**src/rtl/rr_arbiter4.sv**
```systemverilog
// Purpose: 4-requester round-robin arbiter with grant hold and a MAX_HOLD revocation limit.
// Latency: one cycle from req sampled at an edge to grant visible after that edge.
// Backpressure: none; requesters hold req high until granted and keep it high while using the resource.
//
// Ports:
//   clk          system clock, all state updates on the rising edge
//   rst          asynchronous active-high reset
//   req[3:0]     level-sensitive request lines, req[i]=1 means requester i wants the resource
//   grant[3:0]   registered grant, always one-hot or all-zero, drives the owner encoder directly
//   grant_valid  registered, equal to the OR of grant every cycle
//   timeout      registered one-cycle pulse when a grant is revoked by hold expiry
//
// Parameters:
//   MAX_HOLD     maximum consecutive cycles one owner keeps the grant while it still requests (1..255)
//   CNT_W        hold counter width, 2**CNT_W must exceed MAX_HOLD

module rr_arbiter4 #(
    parameter int MAX_HOLD = 8,
    parameter int CNT_W    = 8
) (
    input  logic       clk,
    input  logic       rst,
    input  logic [3:0] req,
    output logic [3:0] grant,
    output logic       grant_valid,
    output logic       timeout
);

    typedef enum logic {
        IDLE  = 1'b0,
        GRANT = 1'b1
    } state_t;

    // ------------------------------------------------------------------
    // State
    // ------------------------------------------------------------------
    state_t           state_q,       state_d;
    logic [3:0]       grant_q,       grant_d;
    logic             grant_valid_q, grant_valid_d;
    logic             timeout_q,     timeout_d;
    logic [1:0]       ptr_q,         ptr_d;
    logic [CNT_W-1:0] hold_cnt_q,    hold_cnt_d;

    // ------------------------------------------------------------------
    // Current owner index. grant_q is guaranteed one-hot or zero, so the
    // default arm is only reached for the all-zero case, which is never
    // consulted outside GRANT.
    // ------------------------------------------------------------------
    logic [1:0] owner_idx;

    always_comb begin
        owner_idx = 2'd0;
        case (grant_q)
            4'b0001: owner_idx = 2'd0;
            4'b0010: owner_idx = 2'd1;
            4'b0100: owner_idx = 2'd2;
            4'b1000: owner_idx = 2'd3;
            default: owner_idx = 2'd0;
        endcase
    end

    // ------------------------------------------------------------------
    // Rotating priority search. In IDLE the search starts at ptr_q; in
    // GRANT it only matters on release or expiry, and both of those start
    // one past the owner, so the owner (if still requesting) ranks last.
    // ------------------------------------------------------------------
    logic [1:0] search_start;
    logic [1:0] cand_idx;
    logic [1:0] win_idx;
    logic       win_found;

    assign search_start = (state_q == IDLE) ? ptr_q : (owner_idx + 2'd1);

    // Walk the candidates from lowest priority to highest so the last
    // assignment left standing is the highest-priority requester.
    always_comb begin
        win_found = 1'b0;
        win_idx   = 2'd0;
        cand_idx  = 2'd0;
        for (int k = 3; k >= 0; k--) begin
            cand_idx = search_start + 2'(k);
            if (req[cand_idx]) begin
                win_found = 1'b1;
                win_idx   = cand_idx;
            end
        end
    end

    logic [3:0] win_onehot;
    assign win_onehot = 4'b0001 << win_idx;

    logic owner_req;
    logic hold_expired;

    assign owner_req    = req[owner_idx];
    assign hold_expired = (hold_cnt_q == CNT_W'(MAX_HOLD));

    // ------------------------------------------------------------------
    // Next-state logic
    // ------------------------------------------------------------------
    always_comb begin
        state_d    = state_q;
        grant_d    = grant_q;
        ptr_d      = ptr_q;
        hold_cnt_d = hold_cnt_q;
        timeout_d  = 1'b0;

        case (state_q)
            IDLE: begin
                // ptr is deliberately left alone here so the next search
                // after an idle gap still starts one past the last owner.
                if (win_found) begin
                    grant_d    = win_onehot;
                    hold_cnt_d = CNT_W'(1);
                    state_d    = GRANT;
                end else begin
                    grant_d    = 4'b0000;
                    hold_cnt_d = '0;
                end
            end

            GRANT: begin
                if (!owner_req) begin
                    // Release: hand over in the same edge when anyone else
                    // is waiting, so there is no idle bubble between owners.
                    ptr_d = owner_idx + 2'd1;
                    if (win_found) begin
                        grant_d    = win_onehot;
                        hold_cnt_d = CNT_W'(1);
                    end else begin
                        grant_d    = 4'b0000;
                        hold_cnt_d = '0;
                        state_d    = IDLE;
                    end
                end else if (hold_expired) begin
                    // Expiry: the owner is still requesting, so the search
                    // always finds someone; a sole requester wins itself back
                    // and the counter restarts, keeping hold_cnt bounded.
                    timeout_d  = 1'b1;
                    ptr_d      = owner_idx + 2'd1;
                    grant_d    = win_onehot;
                    hold_cnt_d = CNT_W'(1);
                end else begin
                    hold_cnt_d = hold_cnt_q + CNT_W'(1);
                end
            end

            default: begin
                state_d    = IDLE;
                grant_d    = 4'b0000;
                hold_cnt_d = '0;
            end
        endcase
    end

    // grant_valid is registered from the same next-state value as grant so
    // the two can never disagree.
    assign grant_valid_d = |grant_d;

    // ------------------------------------------------------------------
    // Registers
    // ------------------------------------------------------------------
    always_ff @(posedge clk or posedge rst) begin
        if (rst) begin
            state_q       <= IDLE;
            grant_q       <= 4'b0000;
            grant_valid_q <= 1'b0;
            timeout_q     <= 1'b0;
            ptr_q         <= 2'd0;
            hold_cnt_q    <= '0;
        end else begin
            state_q       <= state_d;
            grant_q       <= grant_d;
            grant_valid_q <= grant_valid_d;
            timeout_q     <= timeout_d;
            ptr_q         <= ptr_d;
            hold_cnt_q    <= hold_cnt_d;
        end
    end

    assign grant       = grant_q;
    assign grant_valid = grant_valid_q;
    assign timeout     = timeout_q;

endmodule

```
**config.mk**
```make
export PLATFORM = asap7
export DESIGN_NAME = rr_arbiter4
export DESIGN_NICKNAME = d
export VERILOG_FILES = /design/src/rtl/rr_arbiter4.sv
export SDC_FILE = /design/constraint.sdc
export NUM_CORES = 1
export LEC_CHECK = 0
export ABC_AREA = 1
export BUFFER_PORTS_ARGS = -buffer_cell BUFx3_ASAP7_75t_R
export CAP_MARGIN = 20
export CORE_MARGIN = 1.5
export CORE_UTILIZATION = 40
export CORNER = TC
export DETAILED_ROUTE_END_ITERATION = 10
export SYNTH_ARGS = -nofsm -noshare
export SYNTH_HDL_FRONTEND = slang
export SYNTH_SLANG_ARGS = --single-unit
```
**constraint.sdc**
```tcl
# times in ps, capacitances in fF
create_clock -name clk -period 760 [get_ports clk]
set_input_delay 0 -clock clk [delete_from_list [all_inputs] [get_ports clk]]
set_output_delay 0 -clock clk [all_outputs]
set_load 2 [all_outputs]
```
# After elaboration in Yosys (flattened, before gate mapping)
# Cells that the tools add are included.
dict set report op_classes {
  n_addsub 5
  bitwise 1
  n_reduce_logical 2
  eq_ne 5
  shift 1
  magnitude_cmp 5
  muxes 36
}
# operator n
set ops {}
lappend ops {{8-bit 2-to-1 mux} 2}
lappend ops {{8-bit one-hot mux with 2 select lines} 1}
lappend ops {{2-bit by 3-bit less-than comparator with 1-bit output (second input constant)} 5}
lappend ops {{1-bit 2-to-1 mux} 15}
lappend ops {{2-bit 2-to-1 mux} 7}
lappend ops {{4-bit 2-to-1 mux} 3}
lappend ops {{1-bit binary-select mux with 2-bit select} 5}
lappend ops {{8-bit by 1-bit adder with 8-bit output (second input constant)} 1}
lappend ops {{8-bit by 4-bit == test with 1-bit output (second input constant)} 1}
lappend ops {{4-bit one-hot mux with 2 select lines} 1}
lappend ops {{2-bit one-hot mux with 3 select lines} 1}
lappend ops {{2-bit by 1-bit adder with 2-bit output (second input constant)} 2}
lappend ops {{2-bit adder (second input constant)} 2}
lappend ops {{4-bit by 2-bit == test with 1-bit output (second input constant)} 1}
lappend ops {{4-bit by 3-bit == test with 1-bit output (second input constant)} 1}
lappend ops {{4-bit == test (second input constant)} 1}
lappend ops {{4-bit OR reduction} 1}
lappend ops {{1-bit by 2-bit left shift with 4-bit output (first input constant)} 1}
lappend ops {{2-bit by 1-bit != test with 1-bit output (second input constant)} 1}
lappend ops {{1-bit one-hot mux with 2 select lines} 1}
lappend ops {{2-bit AND reduction} 1}
lappend ops {{1-bit NOT} 1}
dict set report word_totals {
  reg_bits 17
  inputBits 6
  elab_cells 61
  output_inout_bits 6
}

# Depth between registers and ports, before layout
# Gate-level depths: netlist (run 1).
dict set report depth {
  ltp_word 16
  depth_mapped 15
  depth_no_buf 15
}

# Worst setup path before layout (run 1)
# Ideal clock, no wire load.
dict set report synth_timing {
  kind {register to register}
  from {register grant_q[2], in the netlist grant[2]}
  to {register grant_valid_q, in the netlist grant_valid}
  n_path_buf 0
  arrival_ps 352.4
  setup_slack_ps 387.3
  stages_incl_launch_ff 15
  cell_sequence {DFFASRHQNx1 INVx6 NOR2x1 NAND2x2 NAND2x1 AOI21x1 XOR2x1 NOR2x2 AOI21x1 INVx2 AOI21x1 INVx2 OAI21x1 NOR2x2 NAND2x2}
}
dict set report synth_between {
  elab_chain_len 16
  word_cells_on_any_way 33
  classes_between {add/sub: 4; eq/ne: 3; shift: 1; mux: 24; reduce/logical: 1}
}
# element line
set synth_rtl {}
lappend synth_rtl {{start: declaration} 38} ;# logic [3:0] grant_q, grant_d;
lappend synth_rtl {{start signal: assignment} 173} ;# grant_q <= grant_d;
lappend synth_rtl {{4-bit == test (tied with other cells)} 53} ;# case (grant_q)
lappend synth_rtl {{2-bit one-hot mux with 3 select lines} 53}
lappend synth_rtl {{2-bit by 1-bit adder with 2-bit output} 72} ;# assign search_start = (state_q == IDLE) ? ptr_q : (owner_idx + 2'd1);
lappend synth_rtl {{2-bit 2-to-1 mux} 72}
lappend synth_rtl {{2-bit adder} 81} ;# cand_idx = search_start + 2'(k);
lappend synth_rtl {{1-bit binary-select mux with 2-bit select} 82} ;# if (req[cand_idx]) begin
lappend synth_rtl {{1-bit 2-to-1 mux (implied by the code)} 82}
lappend synth_rtl {{2-bit 2-to-1 mux (4 in a row)} 82}
lappend synth_rtl {{1-bit by 2-bit left shift with 4-bit output} 90} ;# assign win_onehot = 4'b0001 << win_idx;
lappend synth_rtl {{4-bit 2-to-1 mux, on equally long branches} {112, 127, 135}}
lappend synth_rtl {{4-bit 2-to-1 mux} 123} ;# if (!owner_req) begin
lappend synth_rtl {{4-bit one-hot mux with 2 select lines (*)} 108} ;# case (state_q)
lappend synth_rtl {{named net grant_d[2]} 38}
lappend synth_rtl {{4-bit OR reduction (*)} 158} ;# assign grant_valid_d = |grant_d;
lappend synth_rtl {{named net grant_valid_d} 39} ;# logic grant_valid_q, grant_valid_d;
lappend synth_rtl {{end signal: assignment} 174} ;# grant_valid_q <= grant_valid_d;
lappend synth_rtl {{end: declaration} 39}
# Mark *: on every way through the listed nets, which the timed path passes. The rest lies on a longest branch. The select of a mux whose other input is x is not followed.
# A chain may end at the register's enable or synchronous reset.

# Final worst setup path (run 1)
# Same ends and word-level chain as after synthesis.

==> qor.json, run 1 <==
{
  "numClockSinks": 17,
  "cts-root-to-sink-buffers": 2,
  "number_of_filler_cells_placed_in_the_layout": 276,
  "drt-m2-wl_um": 143,
  "nNetsFinal": 205,
  "status": "finished with violations",
  "boundaryPins": 12,
  "place_worst_setup_slack_ps": 365,
  "power.leakage_nw": 16.4,
  "worst_r2r_endpoint": "grant_valid$_DFF_PP0_",
  "detailed_place_hpwl_um": 289,
  "starting_density_pct": 41.1,
  "worst_clock_skew_ps": 4.03,
  "post_layout_nonfiller_instances": 250,
  "rsz0062_at_grt": "false",
  "signed_area_change_from_the_synthesized_netlist_to_the_final_layout_pct": 16.8,
  "postSynthRegisterBits": 17,
  "worstSetupPathType": "reg2reg",
  "worstSetupStartpointType": "register",
  "gp_routability_congestion": 0.543,
  "final_antenna_net_count": 0,
  "post-layout-total-power_mw": 0.194,
  "vias_in_the_first_global_route": 1269,
  "cts_htree_levels": 1,
  "placeableCoreArea_um2": 50.0,
  "worstMarginPinSlew_ps": 138,
  "grt_start_max_net_pins": 18,
  "max_freq_ghz": 2.52,
  "reg2reg_slack_ps": 363,
  "path_clk_slew_ps": 29,
  "die-area_um2": 103,
  "placementRows": 26,
  "cts_root_buffer": "BUFx2_ASAP7_75t_R",
  "setup_viol_count_final": 0,
  "drive_above_1_share_pct": 23.2,
  "finalCoreUtilization_pct": 48.0,
  "timing.hold.ws_ps": -0.713,
  "synth.yosys.warnings": 1,
  "post_synth.cell_area_avg_um2": 0.123,
  "syn-cell-area_um2": 20.6,
  "worstSetupEndpointType": "register",
  "detail_route.vias_per_cell": 5.53,
  "count_of_buffers_inserted_at_the_top_level_ports": 11,
  "highest-signal-layer": "M5",
  "worst_r2r_path_depth": 15,
  "cts_tree": "built",
  "final.setup.tns_ps": 0,
  "cts_repair_resize_count": 0,
  "worst_slew_margin_rel_pct": 56.8,
  "worstHoldPathType": "in2async",
  "placed_cells_incl_taps": 245,
  "track_usage_pct": 4.37,
  "syn-instance-count": 167,
  "critical_path_peak_fanout": 5,
  "ys_types": 25,
  "portion_of_the_post_synthesis_area_used_by_sequential_elements_pct": 31.3,
  "numCtsBuffers": 3,
  "antenna_cells": 0,
  "final_cell_area_um2": 24.0,
  "route.m3.wl_um": 161,
  "placed_cell_area_um2": 23.7,
  "drt-initial-drc-count": 19,
  "wl_um": 341,
  "routedWlPerCell_um": 1.36,
  "via_count": 1383,
  "final_hold_viol_count": 8,
  "die_y_um": 10.2,
  "number_of_max_slew_violations_in_the_final_report": 0,
  "fin_ws_ps": 363,
  "post-route-drc-count": 0,
  "timing.final.crit_period_ps": 397,
  "drv.max_cap_violation_count": 0,
  "vdd.ir_drop.worst_uv": 1230,
  "regToRegStartpoint": "grant[2]$_DFF_PP0_",
  "global_route_total_overflow": 0,
  "route.m4.wl_um": 28,
  "failed_checks": "hold timing",
  "drt_pass1_iterations": 2,
  "finalCritPeriodShare_pct": 52.2,
  "horizontal_extent_of_the_die_um": 10.2,
  "critical_path_arrival_ps": 427,
  "clk_latency_ps": 44,
  "power-per-cell-area_nw_per_um2": 8070,
  "timing.critical_path.required_ps": 790,
  "grt_first_pass_wirelength_um": 581
}
[report_power, final]
group	internal (mW)	switching (mW)
Combinational	0.0513	0.0896
Sequential	0.0308	0.00896
Clock	0.00537	0.00795
[worst max-delay path, stage by stage, from the launching register on]
cell	delay, ps
DFFASRHQNx1_ASAP7_75t_R	94
INVx6_ASAP7_75t_R	22
NOR2x1_ASAP7_75t_R	19
NAND2x2_ASAP7_75t_R	21
AOI21x1_ASAP7_75t_R	27
OAI21x1_ASAP7_75t_R	29
INVx2_ASAP7_75t_R	18
NOR2x2_ASAP7_75t_R	17
NOR2x1_ASAP7_75t_R	14
OAI21x1_ASAP7_75t_R	16
INVx1_ASAP7_75t_R	11
AOI21x1_ASAP7_75t_R	24
INVx2_ASAP7_75t_R	15
OAI21x1_ASAP7_75t_R	22
NOR2x2_ASAP7_75t_R	17
NAND2x2_ASAP7_75t_R	13
[logic make-up after synthesis]
group           after synthesis  synth area share, %
compound gates               41                 22.0
xor+xnor                      2                 1.63
buf+inv                      27                 6.95
flops                        17                 31.3
other cells                   1                0.213
simple gates                 79                 37.8
[synthesized netlist by cell type]
cell type                instances  area share (%)
XNOR2x2_ASAP7_75t_R              1            0.78
INVx1_ASAP7_75t_R               19             4.0
INVx2_ASAP7_75t_R                4             1.1
AND4x1_ASAP7_75t_R               2            0.99
INVx6_ASAP7_75t_R                1            0.57
AO21x1_ASAP7_75t_R               8             3.4
AND2x4_ASAP7_75t_R               1            0.71
INVx3_ASAP7_75t_R                1            0.35
OR3x1_ASAP7_75t_R                2            0.85
NOR2x1_ASAP7_75t_R              23             9.8
NAND2x1_ASAP7_75t_R             21             8.9
NAND3x1_ASAP7_75t_R              1            0.78
DFFASRHQNx1_ASAP7_75t_R         17              31
OA21x2_ASAP7_75t_R               1            0.50
AOI21x1_ASAP7_75t_R             12             6.8
OAI21x1_ASAP7_75t_R             20              11
INVx4_ASAP7_75t_R                1            0.43
BUFx3_ASAP7_75t_R                1            0.43
AND3x1_ASAP7_75t_R               8             3.4
TIEHIx1_ASAP7_75t_R              1            0.21
XOR2x1_ASAP7_75t_R               1            0.85
AND2x2_ASAP7_75t_R               9             3.8
NAND2x2_ASAP7_75t_R              5             3.5
NOR3x1_ASAP7_75t_R               1            0.78
NOR2x2_ASAP7_75t_R               6             4.3
[metal layers]
metal	track usage, %	up-vias
M5	1.12	0
M3	7.89	53
M7	0	-
M1	-	572
M2	10.3	749
M4	2.04	9
M6	0	0
[cell type report]
| type | count | area [um2] | share of cell area, % |
|---|---|---|---|
| clock buffers | 4 | 0.292 | 1.21 |
| tie cells | 17 | 0.744 | 3.09 |
| well taps | 52 | 1.52 | 6.31 |
| multi-input cells | 122 | 12.7 | 52.7 |
| inverters | 26 | 1.34 | 5.58 |
| repair buffers | 12 | 1.04 | 4.31 |
| flip-flops and latches | 17 | 6.44 | 26.8 |
[placed cells by master, fill, tap and decap left out, drive strengths merged, types with 10 or more instances in the layout]
cell type and instances:
AND2 10, AOI21 12, BUF 16, DFFASRHQN 17, INV 26, NAND2 26, NOR2 29, OAI21 20
TIEHI 17
[registers in the layout, summed over array words and instances (netlist names)]
signal	flops
grant	4
grant_valid	1
hold_cnt_q	8
ptr_q	2
state_q	1
timeout	1
[timing repair]
item                                   4_1_cts  5_1_grt
setup buffers                                0        0
hold buffers                                 1        0
endpoints found under the hold margin       17        0
[worst max path at each step]
stage / startpoint / to / slack (ps) / cells after the start
floorplan: grant[2]$_DFF_PP0_ / grant_valid$_DFF_PP0_ / 387 / 14
global placement: state_q$_DFF_PP0_ / grant_valid$_DFF_PP0_ / 372 / 13
detailed placement: grant[2]$_DFF_PP0_ / grant_valid$_DFF_PP0_ / 365 / 15
CTS: grant[2]$_DFF_PP0_ / grant_valid$_DFF_PP0_ / 364 / 15
global route: grant[2]$_DFF_PP0_ / grant_valid$_DFF_PP0_ / 348 / 15
finish: grant[2]$_DFF_PP0_ / grant_valid$_DFF_PP0_ / 363 / 15
(Power assumes the default switching activity.)
==> run 2: changes to the inputs <==
clock period = 330 ps   (was 760 ps; I/O delays follow)
==> qor.json, run 2 (synthesis results as in run 1) <==
{
  "largest_register_ffs": {"value": 8, "change": "unchanged"},
  "numCtsBuffers": {"value": 3, "change": "unchanged"},
  "number_of_max_slew_violations_in_the_final_report": {"value": 0, "change": "unchanged"},
  "cts-root-to-sink-buffers": {"value": 2, "change": "unchanged"},
  "nNetsFinal": {"value": 243, "change": "+19%"},
  "timing.critical_path.required": {"value": 362, "unit": "ps", "change": "-429 ps"},
  "drive_above_1_share": {"value": 37.7, "unit": "%", "change": "+14 points"},
  "die_y": {"value": 10.2, "unit": "um", "change": "unchanged"},
  "placementRows": {"value": 26, "change": "unchanged"},
  "timing.final.crit_period": {"value": 360, "unit": "ps", "change": "-36.8 ps"},
  "area_of_the_multi_input_gates": {"value": 13.0, "unit": "um2", "change": "+2.8%"},
  "route.m3.wl": {"value": 200, "unit": "um", "change": "+24%"},
  "wl": {"value": 388, "unit": "um", "change": "+14%"},
  "drt-m2-wl": {"value": 161, "unit": "um", "change": "+13%"},
  "placeableCoreArea": {"value": 50.0, "unit": "um2", "change": "unchanged"},
  "worst_r2r_path_depth": {"value": 15, "change": "unchanged"},
  "timing.hold.ws": {"value": 1.13, "unit": "ps", "change": "+1.84 ps"},
  "drt-initial-drc-count": {"value": 17, "change": "-2"},
  "grt_start_max_net_pins": {"value": 18, "change": "unchanged"},
  "post_layout_nonfiller_instances": {"value": 288, "change": "+15%"},
  "status": "finished with violations",
  "worst_slew_margin_rel": {"value": 54.3, "unit": "%", "change": "-2.5 points"},
  "placed_cells_incl_taps": {"value": 270, "change": "+10%"},
  "boundaryPins": {"value": 12, "change": "unchanged"},
  "area.sequential": {"value": 6.44, "unit": "um2", "change": "unchanged"},
  "worstMarginPinSlew": {"value": 146, "unit": "ps", "change": "+7.94 ps"},
  "critical_path_peak_fanout": {"value": 4, "change": "-1"},
  "setup_viol_count_final": {"value": 8, "change": "+8"},
  "worstSetupPathType": "reg2reg",
  "critical_path_arrival": {"value": 392, "unit": "ps", "change": "-35 ps"},
  "detailed_place_hpwl": {"value": 315, "unit": "um", "change": "+9.2%"},
  "mostFrequentLayoutCells": "44 x BUFx3_ASAP7_75t_R, 20 x NAND2x1_ASAP7_75t_R, 20 x NOR2x1_ASAP7_75t_R, 20 x OAI21x1_ASAP7_75t_R, 18 x INVx1_ASAP7_75t_R",
  "cts_tree": "built",
  "drt_pass1_iterations": {"value": 2, "change": "unchanged"},
  "number_of_filler_cells_placed_in_the_layout": {"value": 276, "change": "unchanged"},
  "grt_first_pass_wirelength": {"value": 660, "unit": "um", "change": "+14%"},
  "via_count": {"value": 1577, "change": "+14%"},
  "path_clk_slew": {"value": 30, "unit": "ps", "change": "about the same"},
  "largest-register": "hold_cnt_q",
  "failed_checks": "setup timing",
  "drv.max_cap_violation_count": {"value": 0, "change": "unchanged"},
  "cts_root_buffer": "BUFx2_ASAP7_75t_R",
  "worstHoldPathType": "in2async",
  "track_usage": {"value": 4.90, "unit": "%", "change": "+0.53 points"},
  "cts_htree_levels": {"value": 1, "change": "unchanged"},
  "routedWlPerCell": {"value": 1.35, "unit": "um", "change": "-1.2%"},
  "starting_density": {"value": 41.1, "unit": "%", "change": "unchanged"},
  "gp_routability_congestion": {"value": 0.530, "change": "-2.4%"},
  "die-area": {"value": 103, "unit": "um2", "change": "unchanged"},
  "count_of_buffers_inserted_at_the_top_level_ports": {"value": 11, "change": "unchanged"},
  "route.m4.wl": {"value": 20, "unit": "um", "change": "-29%"},
  "final_antenna_net_count": {"value": 0, "change": "unchanged"},
  "vias_in_the_first_global_route": {"value": 1538, "change": "+21%"},
  "final_hold_viol_count": {"value": 0, "change": "-8"},
  "clk_latency": {"value": 45, "unit": "ps", "change": "about the same"},
  "finalCritPeriodShare": {"value": 109, "unit": "%", "change": "+57 points"},
  "worstSetupStartpointType": "register",
  "layout_commonest_cell": "BUFx3_ASAP7_75t_R",
  "fin_ws": {"value": -30.0, "unit": "ps", "change": "-393 ps"},
  "post-route-drc-count": {"value": 0, "change": "unchanged"},
  "power.leakage": {"value": 22.8, "unit": "nW", "change": "+39%"},
  "global_route_total_overflow": {"value": 0, "change": "unchanged"},
  "detail_route.vias_per_cell": {"value": 5.48, "change": "-1.0%"},
  "worst_clock_skew": {"value": 3.74, "unit": "ps", "change": "-0.286 ps"},
  "worstSetupEndpointType": "register",
  "antenna_cells": {"value": 0, "change": "unchanged"},
  "numClockSinks": {"value": 17, "change": "unchanged"},
  "vdd.ir_drop.worst": {"value": 3510, "unit": "uV", "change": "+190%"},
  "rsz0062_at_grt": "true",
  "power-per-cell-area": {"value": 19900, "unit": "nW/um2", "change": "+150%"},
  "max_freq": {"value": 2.78, "unit": "GHz", "change": "+10%"},
  "horizontal_extent_of_the_die": {"value": 10.2, "unit": "um", "change": "unchanged"},
  "signed_area_change_from_the_synthesized_netlist_to_the_final_layout_pct": 36.0
}
[run 2: cell count changes in the layout (fill, tap and decap cells not counted), moves of 2 or more]
cell / delta
AND2x4_ASAP7_75t_R: +2
BUFx6f_ASAP7_75t_R: +4
NOR2x2_ASAP7_75t_R: +3
NOR2x1_ASAP7_75t_R: -3
BUFx3_ASAP7_75t_R: +33
AND2x2_ASAP7_75t_R: -2
[run 2: cell type report]
class | count | area share [%]
inverter | 26 | 4.85
tap | 52 | 5.42
multi-input combinational | 122 | 46.5
timing repair buffer | 50 | 16.5
sequential | 17 | 23.0
clock buffer | 4 | 1.04
tie | 17 | 2.66
[run 2: repair_timing]
action,CTS,global route
endpoints found under the hold margin,17,0
setup endpoints to repair,11,15
pin swaps,6,23
setup buffers,5,8
hold buffers,1,0
resized for setup,4,3
[run 2: worst paths after layout]
path                                          from  slack, ps                       to
min reg2reg                hold_cnt_q[2]$_DFF_PP0_         75  hold_cnt_q[2]$_DFF_PP0_
max reg2reg                     grant[3]$_DFF_PP0_        -30    grant_valid$_DFF_PP0_
max in group asynchronous                      rst        299     ptr_q[1]$_DFFE_PP0P_
min in group clk                            req[0]         14        state_q$_DFF_PP0_
max                             grant[3]$_DFF_PP0_        -30    grant_valid$_DFF_PP0_
min                                            rst          1    grant_valid$_DFF_PP0_
[run 2: where the power goes]
group / switching, mW / leakage [nW] / internal, mW
clock network: 0.0187 / 0.273 / 0.0124
logic: 0.241 / 19.8 / 0.202
registers: 0.0112 / 2.70 / 0.0709
[run 2: metrics by stage]
step / total power, mW / utilization (%) / instance area (um2) / setup slack (ps) / setup TNS [ps]
after detailed placement: 0.480 / 52.0 / 26.0 / -35.3 / -139
after global placement: 0.475 / 52.0 / 26.0 / -30.4 / -93.2
after global routing: 0.582 / 55.9 / 28.0 / -45.0 / -225
after CTS: 0.534 / 54.1 / 27.0 / -29.1 / -119
final: 0.557 / 55.9 / 28.0 / -30.0 / -94.7
after floorplan: 0.380 / - / 21.3 / -42.4 / -116
[run 2: routing by layer]
layer	vias up	share of wire (%)	global-route usage, %
M6	0	0	0
M2	875	41	10.8
M1	649	-	-
M4	10	5.2	1.64
M3	43	52	10.3
M5	0	1.3	0.831
M7	-	0	0
[run 2: worst max-delay path: stages, from the launching register on]
cell and delay, ps:
DFFASRHQNx1_ASAP7_75t_R 73, BUFx6f_ASAP7_75t_R 28, AND2x4_ASAP7_75t_R 21, NAND2x2_ASAP7_75t_R 14, NAND2x1_ASAP7_75t_R 13, AOI21x1_ASAP7_75t_R 26
NAND2x1_ASAP7_75t_R 19, AOI21x1_ASAP7_75t_R 20, INVx2_ASAP7_75t_R 13, NAND2x1_ASAP7_75t_R 16, OAI21x1_ASAP7_75t_R 15, NOR2x1_ASAP7_75t_R 15
OAI21x1_ASAP7_75t_R 16, OAI21x1_ASAP7_75t_R 26, NOR2x2_ASAP7_75t_R 16, NAND2x2_ASAP7_75t_R 13
==> run 3: changes to the inputs <==
ABC_AREA = unset   (was 1)
==> qor.json, run 3 <==
{
  "die-area": {"value": 87.1, "unit": "um2", "change": "-16%"},
  "detailed_place_hpwl": {"value": 253, "unit": "um", "change": "-20%"},
  "post_synth.cell_area_avg": {"value": 0.141, "unit": "um2", "change": "+14%"},
  "critPathMaxStageDelay": {"value": 79, "unit": "ps", "change": "+6 ps"},
  "synth_top_cells_by_area": "DFFASRHQNx1_ASAP7_75t_R 40%, AND3x1_ASAP7_75t_R 8.2%, AND2x2_ASAP7_75t_R 4.9%",
  "layout_commonest_cell": "BUFx3_ASAP7_75t_R",
  "timing.critical_path.buf_inv": {"value": 0, "change": "-2"},
  "critical_path_arrival": {"value": 381, "unit": "ps", "change": "-10 ps"},
  "nNetsFinal": {"value": 166, "change": "-32%"},
  "postSynthRegisterBits": {"value": 17, "change": "unchanged"},
  "largest_family_of_logic_cells_by_synthesized_area": "simple AND/OR/NAND/NOR gates",
  "timing.final.crit_period": {"value": 335, "unit": "ps", "change": "-25.1 ps"},
  "drive_above_1_share": {"value": 40.9, "unit": "%", "change": "+3.2 points"},
  "timing.critical_path.required": {"value": 376, "unit": "ps", "change": "+15 ps"},
  "synthAdderAreaFrac": {"value": 0, "unit": "%", "change": "unchanged"},
  "signed_area_change_from_the_synthesized_netlist_to_the_final_layout_pct": 28.2,
  "track_usage": {"value": 4.56, "unit": "%", "change": "-0.34 points"},
  "worstMarginPinSlew": {"value": 145, "unit": "ps", "change": "-1.25 ps"},
  "worstSetupEndpoint": "grant_valid$_DFF_PP0_",
  "count_of_buffers_inserted_at_the_top_level_ports": {"value": 11, "change": "unchanged"},
  "reg2reg_slack": {"value": -5, "unit": "ps", "change": "+25 ps"},
  "setup_viol_count_final": {"value": 1, "change": "-7"},
  "final_hold_viol_count": {"value": 0, "change": "unchanged"},
  "async_flop_share": {"value": 100, "unit": "%", "change": "unchanged"},
  "synth_simple_gate_area_share": {"value": 35.0, "unit": "%", "change": "-2.9 points"},
  "grt_start_max_net_pins": {"value": 18, "change": "unchanged"},
  "placed_cells_incl_taps": {"value": 196, "change": "-27%"},
  "final_cell_area": {"value": 20.6, "unit": "um2", "change": "-26%"},
  "placeableCoreArea": {"value": 39.2, "unit": "um2", "change": "-22%"},
  "post_layout_nonfiller_instances": {"value": 205, "change": "-29%"},
  "worstSetupStartpointType": "register",
  "critical_path_peak_fanout": {"value": 4, "change": "unchanged"},
  "grt_first_pass_wirelength": {"value": 515, "unit": "um", "change": "-22%"},
  "vdd.ir_drop.worst": {"value": 3910, "unit": "uV", "change": "+11%"},
  "worstSetupEndpointType": "register",
  "synth_compound_area_share": {"value": 15.6, "unit": "%", "change": "-6.4 points"},
  "numClockSinks": {"value": 17, "change": "unchanged"},
  "share_of_total_power_in_combinational_logic": {"value": 65.5, "unit": "%", "change": "-14 points"},
  "placementRows": {"value": 23, "change": "-12%"},
  "rsz0062_at_grt": "true",
  "starting_density": {"value": 40.9, "unit": "%", "change": "-0.20 points"},
  "boundaryPins": {"value": 12, "change": "unchanged"},
  "ys_types": {"value": 29, "change": "+16%"},
  "power.leakage": {"value": 14.6, "unit": "nW", "change": "-36%"},
  "post_synth_top_area_share": {"value": 40.1, "unit": "%", "change": "+8.8 points"},
  "number_of_filler_cells_placed_in_the_layout": {"value": 224, "change": "-19%"},
  "worstHoldPathType": "in2reg",
  "final_antenna_net_count": {"value": 0, "change": "unchanged"},
  "pwr-share-clk": {"value": 9.4, "unit": "%", "change": "+3.8 points"},
  "yosys.cell_count.top_type": "DFFASRHQNx1_ASAP7_75t_R",
  "status": "finished with violations",
  "worst_clock_skew": {"value": 5.67, "unit": "ps", "change": "+1.92 ps"},
  "drt_pass1_iterations": {"value": 4, "change": "+2"},
  "post-layout-total-power": {"value": 0.342, "unit": "mW", "change": "-39%"},
  "drv.max_cap_violation_count": {"value": 0, "change": "unchanged"},
  "max_freq": {"value": 2.99, "unit": "GHz", "change": "+7.5%"},
  "routedWlPerCell": {"value": 1.50, "unit": "um", "change": "+11%"},
  "number_of_max_slew_violations_in_the_final_report": {"value": 0, "change": "unchanged"},
  "portion_of_the_post_synthesis_area_used_by_sequential_elements": {"value": 40.1, "unit": "%", "change": "+8.8 points"},
  "syn-instance-count": {"value": 114, "change": "-32%"},
  "cts_tree": "built",
  "synth_area_leader_cell": "DFFASRHQNx1_ASAP7_75t_R",
  "via_count": {"value": 1214, "change": "-23%"},
  "synth.yosys.warnings": {"value": 1, "change": "unchanged"},
  "cts_root_buffer": "BUFx2_ASAP7_75t_R",
  "horizontal_extent_of_the_die": {"value": 9.33, "unit": "um", "change": "-8.2%"},
  "fin_ws": {"value": -4.91, "unit": "ps", "change": "+25.1 ps"},
  "gp_routability_congestion": {"value": 0.510, "change": "-3.7%"},
  "finalCoreUtilization": {"value": 52.5, "unit": "%", "change": "-3.4 points"},
  "worstSetupPathDepth": {"value": 8, "change": "-7"},
  "synthXorXnorAreaFrac": {"value": 4.00, "unit": "%", "change": "+2.4 points"},
  "finalCritPeriodShare": {"value": 101, "unit": "%", "change": "-7.6 points"},
  "worst_r2r_endpoint": "grant_valid$_DFF_PP0_",
  "cts_htree_levels": {"value": 1, "change": "unchanged"},
  "worst_slew_margin_rel": {"value": 54.7, "unit": "%", "change": "+0.39 points"},
  "power-per-cell-area": {"value": 16600, "unit": "nW/um2", "change": "-16%"},
  "p_switching": {"value": 0.139, "unit": "mW", "change": "-49%"},
  "wl": {"value": 307, "unit": "um", "change": "-21%"},
  "synth.top_cells.by_count": "17 x DFFASRHQNx1_ASAP7_75t_R, 15 x AND3x1_ASAP7_75t_R, 11 x INVx1_ASAP7_75t_R",
  "path_clk_slew": {"value": 36, "unit": "ps", "change": "+6 ps"},
  "detail_route.vias_per_cell": {"value": 5.92, "change": "+8.1%"},
  "standard_cell_with_the_maximum_stage_delay_on_the_critical_path": "DFFASRHQNx1_ASAP7_75t_R",
  "placed_cell_area": {"value": 19.8, "unit": "um2", "change": "-24%"},
  "worst_r2r_path_depth": {"value": 8, "change": "-7"},
  "cts-root-to-sink-buffers": {"value": 2, "change": "unchanged"},
  "largest-register": "hold_cnt_q",
  "post-route-drc-count": {"value": 0, "change": "unchanged"},
  "antenna_cells": {"value": 0, "change": "unchanged"},
  "largest_register_ffs": {"value": 8, "change": "unchanged"},
  "place_worst_setup_slack": {"value": -1.07, "unit": "ps", "change": "+34.2 ps"},
  "clk_latency": {"value": 47, "unit": "ps", "change": "+2 ps"},
  "syn-cell-area": {"value": 16.1, "unit": "um2", "change": "-22%"},
  "die_y": {"value": 9.33, "unit": "um", "change": "-8.2%"},
  "failed_checks": "setup timing",
  "synth_top_flop_cell": "DFFASRHQNx1_ASAP7_75t_R",
  "crit_path_cell_trace": "XOR2x2 -> NAND3x2 -> AND5x2 -> AO31x2 -> AOI221x1 -> OA211x2 -> OR2x6 -> OR4x1",
  "mostFrequentLayoutCells": "21 x BUFx3_ASAP7_75t_R, 17 x DFFASRHQNx1_ASAP7_75t_R, 17 x TIEHIx1_ASAP7_75t_R",
  "drt-initial-drc-count": {"value": 4, "change": "-13"},
  "p_seq_share": {"value": 25.1, "unit": "%", "change": "+10 points"},
  "internal_power": {"value": 0.204, "unit": "mW", "change": "-29%"},
  "global_route_total_overflow": {"value": 0, "change": "unchanged"},
  "worstSetupPathType": "reg2reg",
  "path_delay_family": "simple AND/OR/NAND/NOR gates",
  "regToRegStartpoint": "grant[1]$_DFF_PP0_",
  "critical_path.startpoint": "grant[1]$_DFF_PP0_",
  "vias_in_the_first_global_route": {"value": 1151, "change": "-25%"},
  "numCtsBuffers": {"value": 3, "change": "unchanged"},
  "netSwitchingFraction": {"value": 40.5, "unit": "%", "change": "-8.2 points"}
}
==> run 3: final cells by class <==
cell class / count / area, um2 / share of cell area [%]
Tap cell: 46 / 1.34 / 6.52
Clock buffer: 3 / 0.219 / 1.06
Multi-Input combinational cell: 81 / 8.82 / 42.8
Sequential cell: 17 / 6.44 / 31.3
Inverter: 14 / 0.656 / 3.19
Tie cell: 17 / 0.744 / 3.61
Timing Repair Buffer: 26 / 2.27 / 11.0
Clock inverter: 1 / 0.0875 / 0.425
==> run 3: worst min-delay path by stage <==
stage	endpoint	start	depth (start not counted)	slack, ps
final	hold_cnt_q[0]$_DFF_PP0_	req[0]	3	7
after CTS	hold_cnt_q[0]$_DFF_PP0_	req[0]	3	6
after floorplan	grant[0]$_DFF_PP0_	rst	1	13
after detailed placement	ptr_q[1]$_DFFE_PP0P_	rst	2	38
after global routing	hold_cnt_q[0]$_DFF_PP0_	req[0]	3	7
after global placement	ptr_q[1]$_DFFE_PP0P_	rst	2	36
==> run 3: through the flow <==
step	hold slack, ps	TNS (ps)
after floorplan	13.2	-4.96
after global placement	35.8	0
after detailed placement	37.5	-1.07
after CTS	6.40	-2.47
after global routing	7.15	-9.63
final	7.20	-4.91
==> run 3: repair_timing <==
item                                    CTS  global route
hold buffers                              4             0
pin swaps                                 4             1
gates resized for setup                   1             0
setup buffers                             1             0
endpoints found under the setup margin    1             1
hold endpoints to repair                 18             0
==> run 3: cells by family (layout without fill, tap and decap cells) <==
| logic type | count (synthesis) | in the layout |
|---|---|---|
| simple gates | 56 | 56 |
| flops | 17 | 17 |
| other cells | 1 | 17 |
| buf+inv | 15 | 44 |
| xor+xnor | 4 | 4 |
| compound gates | 21 | 21 |
==> run 3: layer usage <==
metal	GRT usage, %	routed length, um
M2	9.45	116
M5	1.21	5
M3	10.3	170
M7	0	0
M6	0	0
M4	0.932	16
==> run 3: worst register-to-register path, delay by kind of cell, from the launching register on <==
family / cells / stage delay, ps
AOI/OAI and AO/OA: 3 / 94
xor gates and xnor gates: 1 / 42
DFF: 1 / 79
and+or+nand+nor: 4 / 120
==> run 3: power groups by stage <==
stage | Combinational, mW | Clock (mW) | Sequential (mW)
after floorplan | 0.169 | 0 | 0.0896
after global placement | 0.219 | 0 | 0.0874
after detailed placement | 0.220 | 0 | 0.0880
after CTS | 0.225 | 0.0331 | 0.0861
after global routing | 0.233 | 0.0343 | 0.0874
final | 0.224 | 0.0321 | 0.0859
